`config.mk`:
```
export PLATFORM = ihp-sg13g2
export DESIGN_NAME = ram_arbiter
export DESIGN_NICKNAME = d
export VERILOG_FILES = /design/src/rtl/ram_arbiter.sv
export SDC_FILE = /design/constraint.sdc
export NUM_CORES = 1
export LEC_CHECK = 0
export BUFFER_PORTS_ARGS = -buffer_cell sg13g2_buf_4
export CAP_MARGIN = 10
export CORE_MARGIN = 18
export CORE_UTILIZATION = 46
export CTS_CLUSTER_SIZE = 8
export DETAILED_ROUTE_END_ITERATION = 10
export PLACE_DENSITY_LB_ADDON = 0.05
export SLEW_MARGIN = 20
export SYNTH_ARGS = -nofsm -noshare
export SYNTH_HDL_FRONTEND = slang
export SYNTH_SLANG_ARGS = --single-unit
```
`constraint.sdc`:
```
create_clock -name clk -period 1 [get_ports clk]
set_input_delay 0.2 -clock clk [delete_from_list [all_inputs] [get_ports clk]]
set_output_delay 0.2 -clock clk [all_outputs]
set_load 0.005 [all_outputs]
```
`src/rtl/ram_arbiter.sv`:
```
// ram_arbiter: serialises CPU and loader accesses onto one single-port RAM.
// Define ARB_RR_EN for round-robin; default is CPU priority with starvation guard.
module ram_arbiter #(
  parameter int ADDR_W     = 8,
  parameter int DATA_W     = 8,
  parameter int STARVE_MAX = 3
) (
  input  logic              clk,
  input  logic              reset,
  input  logic              cpu_req,
  input  logic              cpu_we,
  input  logic [ADDR_W-1:0] cpu_addr,
  input  logic [DATA_W-1:0] cpu_wdata,
  output logic              cpu_gnt,
  output logic              cpu_rvalid,
  output logic [DATA_W-1:0] cpu_rdata,
  input  logic              ldr_req,
  input  logic              ldr_we,
  input  logic [ADDR_W-1:0] ldr_addr,
  input  logic [DATA_W-1:0] ldr_wdata,
  output logic              ldr_gnt,
  output logic              ldr_rvalid,
  output logic [DATA_W-1:0] ldr_rdata,
  output logic [ADDR_W-1:0] ram_addr,
  output logic [DATA_W-1:0] ram_write_data,
  output logic              MemRead,
  output logic              MemWrite,
  input  logic [DATA_W-1:0] ram_data_out,
  output logic              busy
);

  typedef enum logic [1:0] {
    IDLE   = 2'd0,
    ACCESS = 2'd1,
    RESP   = 2'd2
  } state_e;

  state_e            state_q, state_d;
  logic              owner_q, owner_d;
  logic              we_q, we_d;
  logic [ADDR_W-1:0] addr_q, addr_d;
  logic [DATA_W-1:0] wdata_q, wdata_d;

  logic any_req;
  logic contend;
  logic arb;
  logic pick_ldr;

  assign any_req = cpu_req | ldr_req;
  assign contend = cpu_req & ldr_req;
  assign arb     = (state_q == IDLE) & any_req;

`ifdef ARB_RR_EN
  // Pointer high means the CPU owned the last grant.
  logic last_cpu_q, last_cpu_d;

  assign pick_ldr = contend ? last_cpu_q : ldr_req;

  always_comb begin
    last_cpu_d = last_cpu_q;
    if (arb) begin
      last_cpu_d = ~pick_ldr;
    end
  end

  always_ff @(posedge clk) begin
    if (reset) begin
      last_cpu_q <= 1'b0;
    end else begin
      last_cpu_q <= last_cpu_d;
    end
  end
`else
  localparam logic [3:0] STARVE_LIM = STARVE_MAX[3:0];

  logic [3:0] starve_q, starve_d;

  assign pick_ldr = contend ? (starve_q == STARVE_LIM) : ldr_req;

  always_comb begin
    starve_d = starve_q;
    if (arb) begin
      if (pick_ldr) begin
        starve_d = '0;
      end else if (contend) begin
        starve_d = starve_q + 4'd1;
      end
    end
  end

  always_ff @(posedge clk) begin
    if (reset) begin
      starve_q <= '0;
    end else begin
      starve_q <= starve_d;
    end
  end
`endif

  always_comb begin
    state_d    = state_q;
    owner_d    = owner_q;
    we_d       = we_q;
    addr_d     = addr_q;
    wdata_d    = wdata_q;
    cpu_gnt    = 1'b0;
    ldr_gnt    = 1'b0;
    cpu_rvalid = 1'b0;
    ldr_rvalid = 1'b0;
    MemRead    = 1'b0;
    MemWrite   = 1'b0;
    busy       = 1'b0;
    case (state_q)
      IDLE: begin
        if (any_req) begin
          owner_d = pick_ldr;
          we_d    = pick_ldr ? ldr_we : cpu_we;
          addr_d  = pick_ldr ? ldr_addr : cpu_addr;
          wdata_d = pick_ldr ? ldr_wdata : cpu_wdata;
          state_d = ACCESS;
        end
      end
      ACCESS: begin
        busy     = 1'b1;
        cpu_gnt  = ~owner_q;
        ldr_gnt  = owner_q;
        MemWrite = we_q;
        MemRead  = ~we_q;
        state_d  = we_q ? IDLE : RESP;
      end
      RESP: begin
        busy       = 1'b1;
        cpu_rvalid = ~owner_q;
        ldr_rvalid = owner_q;
        state_d    = IDLE;
      end
      default: begin
        state_d = IDLE;
      end
    endcase
  end

  always_ff @(posedge clk) begin
    if (reset) begin
      state_q <= IDLE;
      owner_q <= 1'b0;
      we_q    <= 1'b0;
      addr_q  <= '0;
      wdata_q <= '0;
    end else begin
      state_q <= state_d;
      owner_q <= owner_d;
      we_q    <= we_d;
      addr_q  <= addr_d;
      wdata_q <= wdata_d;
    end
  end

  assign ram_addr       = addr_q;
  assign ram_write_data = wdata_q;
  assign cpu_rdata      = cpu_rvalid ? ram_data_out : '0;
  assign ldr_rdata      = ldr_rvalid ? ram_data_out : '0;

endmodule

```
==> results.txt, run 1 <==
The internal power summed over all cells came out at between 1.5 and 2 mW. The detailed placement HPWL came out at approximately 5.3 mm. The peak supply drop is 0.004967 V. In this run the clock root is driven by a sg13g2_buf_4.

The core occupancy in the finished layout is between 80% and 90%. The post-route minimum period is roughly 1.1 ns. The highest net fanout along the worst path is 8. The count of routing violations after the opening detailed-route iteration came out at 84. For this run, the number of Yosys warnings is 1. The final reports fail on negative setup slack. The clock drives 24 sinks. The run finished, with violations left. The remaining antenna violation count is 0.

The y dimension of the die came out at roughly 110 um. The area growth from synthesis to layout is 71.83%. In this run the deepest clock path goes through 2 buffers. Setup repair after global routing could not meet its margin everywhere.

The clock tree from TritonCTS is built. The number of buffers added on ports came out at 84. In this run the most critical hold path is launched from reset. The static power due to leakage is between 100 and 150 nW. The setup skew after layout came out at ~0.0024 ns. The data required time of the critical path came out at approximately 0.80 ns. The placer's final routability congestion estimate came out at 0.5388. After technology mapping, the gate count stands at between 150 and 200. The top cell types in the final layout, fill and taps aside, are 77 x sg13g2_buf_4, 39 x sg13g2_inv_1, 24 x sg13g2_tiehi. For this configuration, the core starts out at a cell density of 47.58%. After the last flow step, the layout net total stands at around 340. The transition at the pin with the smallest max-transition slack came out at 0.1567 ns.

The number of buffers created by CTS came out at 5. The share of total power in the clock network came out at about 17%. The number of max-slew violations in the final report is 0.

After detailed routing, the number of remaining DRC violations is 0. Entering global routing, the biggest net connects 9 pins. In this run, distinct cell masters in the synthesized netlist total 25. Power spread over the standard cell area amounts to around 540 nW/um^2.

Leaving out fill and tap cells, the most frequent cell in the layout is sg13g2_buf_4. The final global-route overflow total came out at 0. The share of the yosys chip area belonging to registers came out at between 40% and 50%.

The number of antenna violations at the first check in global routing came to 0. In the detailed route, the total length drawn on Metal3 is approximately 2.8 mm. The number of H-tree branching levels is 2. The via-per-instance ratio is 5.007. The overall fraction of global-route tracks in use is approximately 7.7%.

The relative contribution of sequential cells to total power is about three fifths. Clock latency on the worst-skew pair, taken at its later pin, is 0.19 ns. The die is 109.6 um wide. The worst hold slack is 0.1577 ns. The routed wire length came out at between 6 and 7 mm. The total standard cell area after synthesis came out at approximately 2500 um^2. The highest attainable clock frequency came out at ~0.9 GHz. The average instance area after synthesis is roughly 15 um^2.

The number of max-fanout violations in the final report was 0. The filler cell count in the final layout came out at 231. Across all layers, the routed design uses 1472 vias. The critical path in this run is classified as reg -> out. The total area inside the core boundary comes to about 5200 um^2. The switching power came out at between 400 and 500 uW.

The die footprint came out at between 10000 and 15000 um^2. In the post-route analysis, the smallest setup slack over all paths is -0.1001 ns. The number of standard-cell rows in the floorplan came out at 19. The worst pin sits at a relative slew slack of a little over nine tenths. The min-delay analysis places its worst path in the category in -> reg. The tap cell instance count is 0. The number of antenna diodes in the final layout is 0. Pin placement for this block handled between 80 and 90 I/O pins. The most critical setup path has its startpoint at state_q[0]. The count of final setup violators is 39. The Metal2 wire length came out at 3.897 mm. Of the total power, the share spent switching nets is a little under a fifth. The relative contribution of combinational cells to total power came out at around 22%. The startpoint identified for the worst register-to-register timing path is state_q[0]. STA classifies the critical path startpoint as a flip-flop. The hold buffer count at cts is 0. The clock-pin slew on the worst setup and hold paths is 0.04 ns. Across the run, the number of max-cap violations was 0. The first global-routing pass estimated 10.07 mm of wire.

Dividing the detail-routed wire length by the instance count gives between 20 and 25 um. The worst setup path is captured at a primary output. The data arrival time of the critical path came out at ~0.90 ns. The number of global-route vias before repair came to 1499. The post-route netlist has 42.18% of its cells at a drive strength greater than 1.

The final-report hold violation count was 0. The detailed-routed wire length on Metal4 came out at 106 um. The post-route clock period utilization came out at 110.0%. The synthesized design contains 24 register bits. The total iterations of the first detailed-routing run is 4.
[per-layer routing]
| metal | up-vias | track usage (%) | share of wire (%) |
|---|---|---|---|
| Metal5 | - | 0 | 0 |
| Metal2 | 650 | 20.42 | 58 |
| Metal3 | 23 | 11.47 | 41 |
| Metal1 | 799 | - | - |
| Metal4 | 0 | 0 | 1.6 |
[synth_stat cells]
| cell | number | area (um^2) |
|---|---|---|
| sg13g2_nor2b_1 | 2 | 18.14 |
| sg13g2_nand2b_1 | 2 | 18.14 |
| sg13g2_and2_2 | 1 | 10.89 |
| sg13g2_nor2_1 | 6 | 43.55 |
| sg13g2_nand2_1 | 6 | 43.55 |
| sg13g2_nand3_1 | 3 | 27.22 |
| sg13g2_tiehi | 1 | 7.258 |
| sg13g2_nor3_1 | 2 | 18.14 |
| sg13g2_buf_4 | 3 | 43.55 |
| sg13g2_a21oi_2 | 1 | 14.52 |
| sg13g2_a221oi_1 | 17 | 246.8 |
| sg13g2_buf_8 | 2 | 47.17 |
| sg13g2_nand4_1 | 1 | 10.89 |
| sg13g2_and2_1 | 20 | 181.4 |
| sg13g2_dfrbpq_1 | 24 | 1176 |
| sg13g2_inv_1 | 39 | 212.3 |
| sg13g2_nand2_2 | 1 | 10.89 |
| sg13g2_a21oi_1 | 5 | 45.36 |
| sg13g2_buf_16 | 1 | 45.36 |
| sg13g2_nand3b_1 | 1 | 12.70 |
| sg13g2_nor2_2 | 4 | 43.55 |
| sg13g2_o21ai_1 | 21 | 190.5 |
| sg13g2_buf_2 | 1 | 9.072 |
| sg13g2_or2_1 | 1 | 9.072 |
| sg13g2_buf_1 | 1 | 7.258 |
[timing repair]
| action | in CTS | in global routing |
|---|---|---|
| endpoints found under the setup margin | 16 | 41 |
| setup buffers | 8 | 6 |
| pin swaps | 12 | 12 |
| resized for setup | 7 | 34 |
[power by group through the flow]
stage | Combinational [mW] | Sequential [mW] | Clock [mW]
6_report | 0.506 | 1.44 | 0.385
5_1_grt | 0.544 | 1.44 | 0.439
4_1_cts | 0.435 | 1.44 | 0.399
3_5_place_dp | 0.420 | 1.45 | 0
3_3_place_gp | 0.417 | 1.45 | 0
2_1_floorplan | 0.175 | 1.45 | 0
[sequential cells by signal, summed over array words and instances (netlist names)]
| signal | cells |
|---|---|
| we_q | 1 |
| starve_q | 4 |
| ram_write_data | 8 |
| state_q | 2 |
| ram_addr | 8 |
| owner_q | 1 |
[logic make-up after synthesis]
group / synth area share [%]
DFF: 47.16
and+or+nand+nor: 17.98
other: 0.2911
buffers and inverters: 14.63
AOI/OAI and AO/OA: 19.94
[critical path: stages, from the launching register on]
cell and delay, ns:
sg13g2_dfrbpq_2 0.19, sg13g2_nand2b_2 0.13, sg13g2_nor2_2 0.09, sg13g2_buf_8 0.10
sg13g2_and2_1 0.11, sg13g2_buf_8 0.08
[stage by stage]
stage / TNS (ns) / total power, mW / instance area (um^2) / instances / setup WS, ns
finish: -2.182 / 2.330 / 4284 / 294 / -0.1001
CTS: -1.817 / 2.272 / 4062 / 293 / -0.1006
floorplan: 0 / 1.621 / 2660 / 189 / 0.1202
global route: -4.400 / 2.427 / 4284 / 294 / -0.1550
detailed placement: 0 / 1.873 / 3879 / 280 / 0.06505
global placement: 0 / 1.868 / 3879 / 280 / 0.08504
[final timing paths]
path / to / cells past startpoint / slack, ns
worst max-delay path: cpu_rdata[6] / 5 / -0.10
worst min-delay path: owner_q / 2 / 0.16
worst max register to register: ram_write_data[6] / 8 / -0.05
worst min register to register: owner_q / 2 / 0.32
[final cells by class]
cell class	count	area, um^2	area share (%)
Inverter	39	212.3	4.956
Timing Repair Buffer	108	1662	38.80
Sequential cell	24	1181	27.57
Tie cell	24	174.2	4.066
Clock buffer	5	72.58	1.694
Multi-Input combinational cell	94	981.6	22.91
No activity file was read; power rests on OpenSTA's default activity.
==> run 2: changes to the inputs <==
--- a/config.mk
+++ b/config.mk
@@ -6,9 +6,8 @@
 export NUM_CORES = 1
 export LEC_CHECK = 0
 export BUFFER_PORTS_ARGS = -buffer_cell sg13g2_buf_4
-export CAP_MARGIN = 10
 export CORE_MARGIN = 18
-export CORE_UTILIZATION = 46
+export CORE_UTILIZATION = 45
 export CTS_CLUSTER_SIZE = 8
 export DETAILED_ROUTE_END_ITERATION = 10
 export PLACE_DENSITY_LB_ADDON = 0.05
==> run 2 against run 1 <==
Net effect:
- the run still ends with negative setup slack unresolved
- register-to-register slack got worse by 0.02 ns
- routed wire length increased by 4.5%
- clock power about the same
- sequential power about the same
- maximum frequency increased by 0.12%
- critical path type unchanged
- largest power group unchanged
==> results.txt, run 2 (same netlist as run 1, synthesis figures left out) <==
The static power due to leakage is about 110 nW. The final layout net count is between 300 and 400. The count of final setup violators came out at 36. After global routing the overflow that remains totals 0.

The number of max-fanout violations in the final report is 0. The number of buffers created by CTS is 5. The number of max-slew violations in the final report came out at 0. The layout overhead on the synthesized area came out at 76.35%. The total I/O pin count came out at 85. The die footprint came out at roughly 12000 um^2. For this design, the sink count on the clock tree is 24. Across the placement rows, the number of tap cells is 0. The first detailed-routing pass took 4 iterations.

The detail route stage leaves a number of antenna-violating nets equal to 0. Along the worst path, the maximum fanout reaches 3. The worst setup path is captured at a primary output. For this run, design rule violations remaining after detail routing come to 0. The total negative setup slack came out at -1.613 ns. The clock tree from TritonCTS is built.

Once detailed placement completed, the half-perimeter wirelength came to about 5.5 mm. Dividing the detail-routed via count by the number of cells gives around 5. After layout, the design draws a total of roughly 2.4 mW. No sink is reached through more buffers than the 2 on the longest clock path.

The pin count of the biggest net entering global routing came out at 9. The post-route minimum period is between 1 and 1.5 ns. At the worst endpoint, the required time is ~0.80 ns. The run finished, with violations left. The peak supply drop came out at between 0.004 and 0.005 V. The count of routing violations after the opening detailed-route iteration came out at 65.

The y dimension of the die came out at about 110 um. The power per cell area came out at roughly 540 nW/um^2. The number of antenna violations at the first check in global routing came to 0.

STA classifies the critical path startpoint as a flip-flop. The first-pass GRT wire length is 10.24 mm. The proportion of layout cells with a drive suffix above 1 is 43.28%. The clock latency reported for the late side of the worst-skew pair is around 0.19 ns. Setup repair after global routing could not meet its margin everywhere. For this run, the top clock speed supported by timing is 0.9100 GHz. For this block, the routed nets add up to ~7 mm of wire. The hold buffer count at cts is 0. Routability-driven placement finished with a final weighted congestion of between 0.5 and 0.6. The number of standard-cell rows in the floorplan is 19. The cell count after placement came out at around 280.

The final-report hold violation count came out at 0. 0 antenna diodes ended up in the layout. The tree is rooted in a sg13g2_buf_4. The most common cell after layout, fill and taps aside is sg13g2_buf_4.

The overall fraction of global-route tracks in use came out at 7.666%. The detailed-route via count came out at between 1000 and 1500. The number of global-route vias before repair was roughly 1500.

The checks that failed: negative setup slack. The tightest min-delay check is of the in -> reg type. The data arrival time of the critical path came out at about 0.9 ns. The initial core utilization is a little under half. The finished cells cover approximately 4400 um^2.

After clock tree synthesis, the clock-pin slew on the worst setup and hold paths is about 0.050 ns. For the pin with the worst max-slew slack, the measured transition is 0.1424 ns. The minimum setup slack in the final design came out at -0.09885 ns. The number of standard cells in the layout, taps in and fillers out is 305.

The path type of the worst setup path is reg -> out. The post-detailed-route wirelength per cell came out at about 23 um. After layout, the worst path uses 109.9% of the clock period. The floorplan step set the die width to between 100 and 150 um. Leaving out fill and tap cells, the most frequent cells in the layout are 83 x sg13g2_buf_4, 39 x sg13g2_inv_1, 24 x sg13g2_tiehi. For the final database, setup skew stands at about 0.0051 ns.

The number of H-tree branching levels came out at 2. The core footprint is between 5000 and 6000 um^2. During placement, the flow inserted port buffers numbering 84. The number of maximum-capacitance violations is 0. The remaining max-slew budget at the tightest pin came out at between 90% and 100%. The placement-stage cell area came out at about 4000 um^2.
## run 2: stage by stage
step,hold slack [ns],setup slack [ns],utilization (%)
2_1_floorplan,0.2527,0.1202,-
3_3_place_gp,0.2843,0.06060,73.48
3_5_place_dp,0.2856,0.04437,73.48
4_1_cts,0.1573,-0.09689,77.41
5_1_grt,0.1529,-0.1438,82.81
6_report,0.1615,-0.09885,82.81
## run 2: worst paths after layout
check	slack, ns	start	end	depth (start not counted)
setup / recovery	-0.1	state_q[0]	busy	7
hold / removal	0.16	reset	starve_q[0]	2
setup reg to reg	-0.07	state_q[0]	we_q	8
hold reg to reg	0.32	owner_q	owner_q	2
## run 2: layout make-up
type,count,area [um^2]
clock buffers,5,72.58
fillers,200,912.6
inverters,39,212.3
multi-input cells,94,985.2
flip-flops and latches,24,1181
tie cells,24,174.2
repair buffers,119,1771
## run 2: worst max-delay path, stage by stage (launching register included)
cell             delay (ns)
sg13g2_dfrbpq_2        0.19
sg13g2_buf_1           0.08
sg13g2_buf_8           0.08
sg13g2_nand2b_2        0.08
sg13g2_buf_8           0.10
sg13g2_buf_1           0.07
sg13g2_nand2_2         0.03
sg13g2_buf_4           0.08
## run 2: where the power goes
part / internal (mW) / total, mW / switching [mW]
Combinational: 0.340 / 0.544 / 0.204
Clock: 0.184 / 0.382 / 0.197
Sequential: 1.40 / 1.44 / 0.0355
Total: 1.93 / 2.36 / 0.437
## run 2: repair_timing
item	CTS	global route
setup endpoints to repair	17	41
pin swaps	17	11
resized for setup	9	35
setup buffers	11	12
## run 2: per-layer routing
layer | up-vias | routed length (um) | global-route usage [%]
Metal5 | - | 0 | 0
Metal4 | 0 | 110 | 0
Metal3 | 26 | 3037 | 11.76
Metal2 | 653 | 3922 | 19.99
Metal1 | 819 | - | -
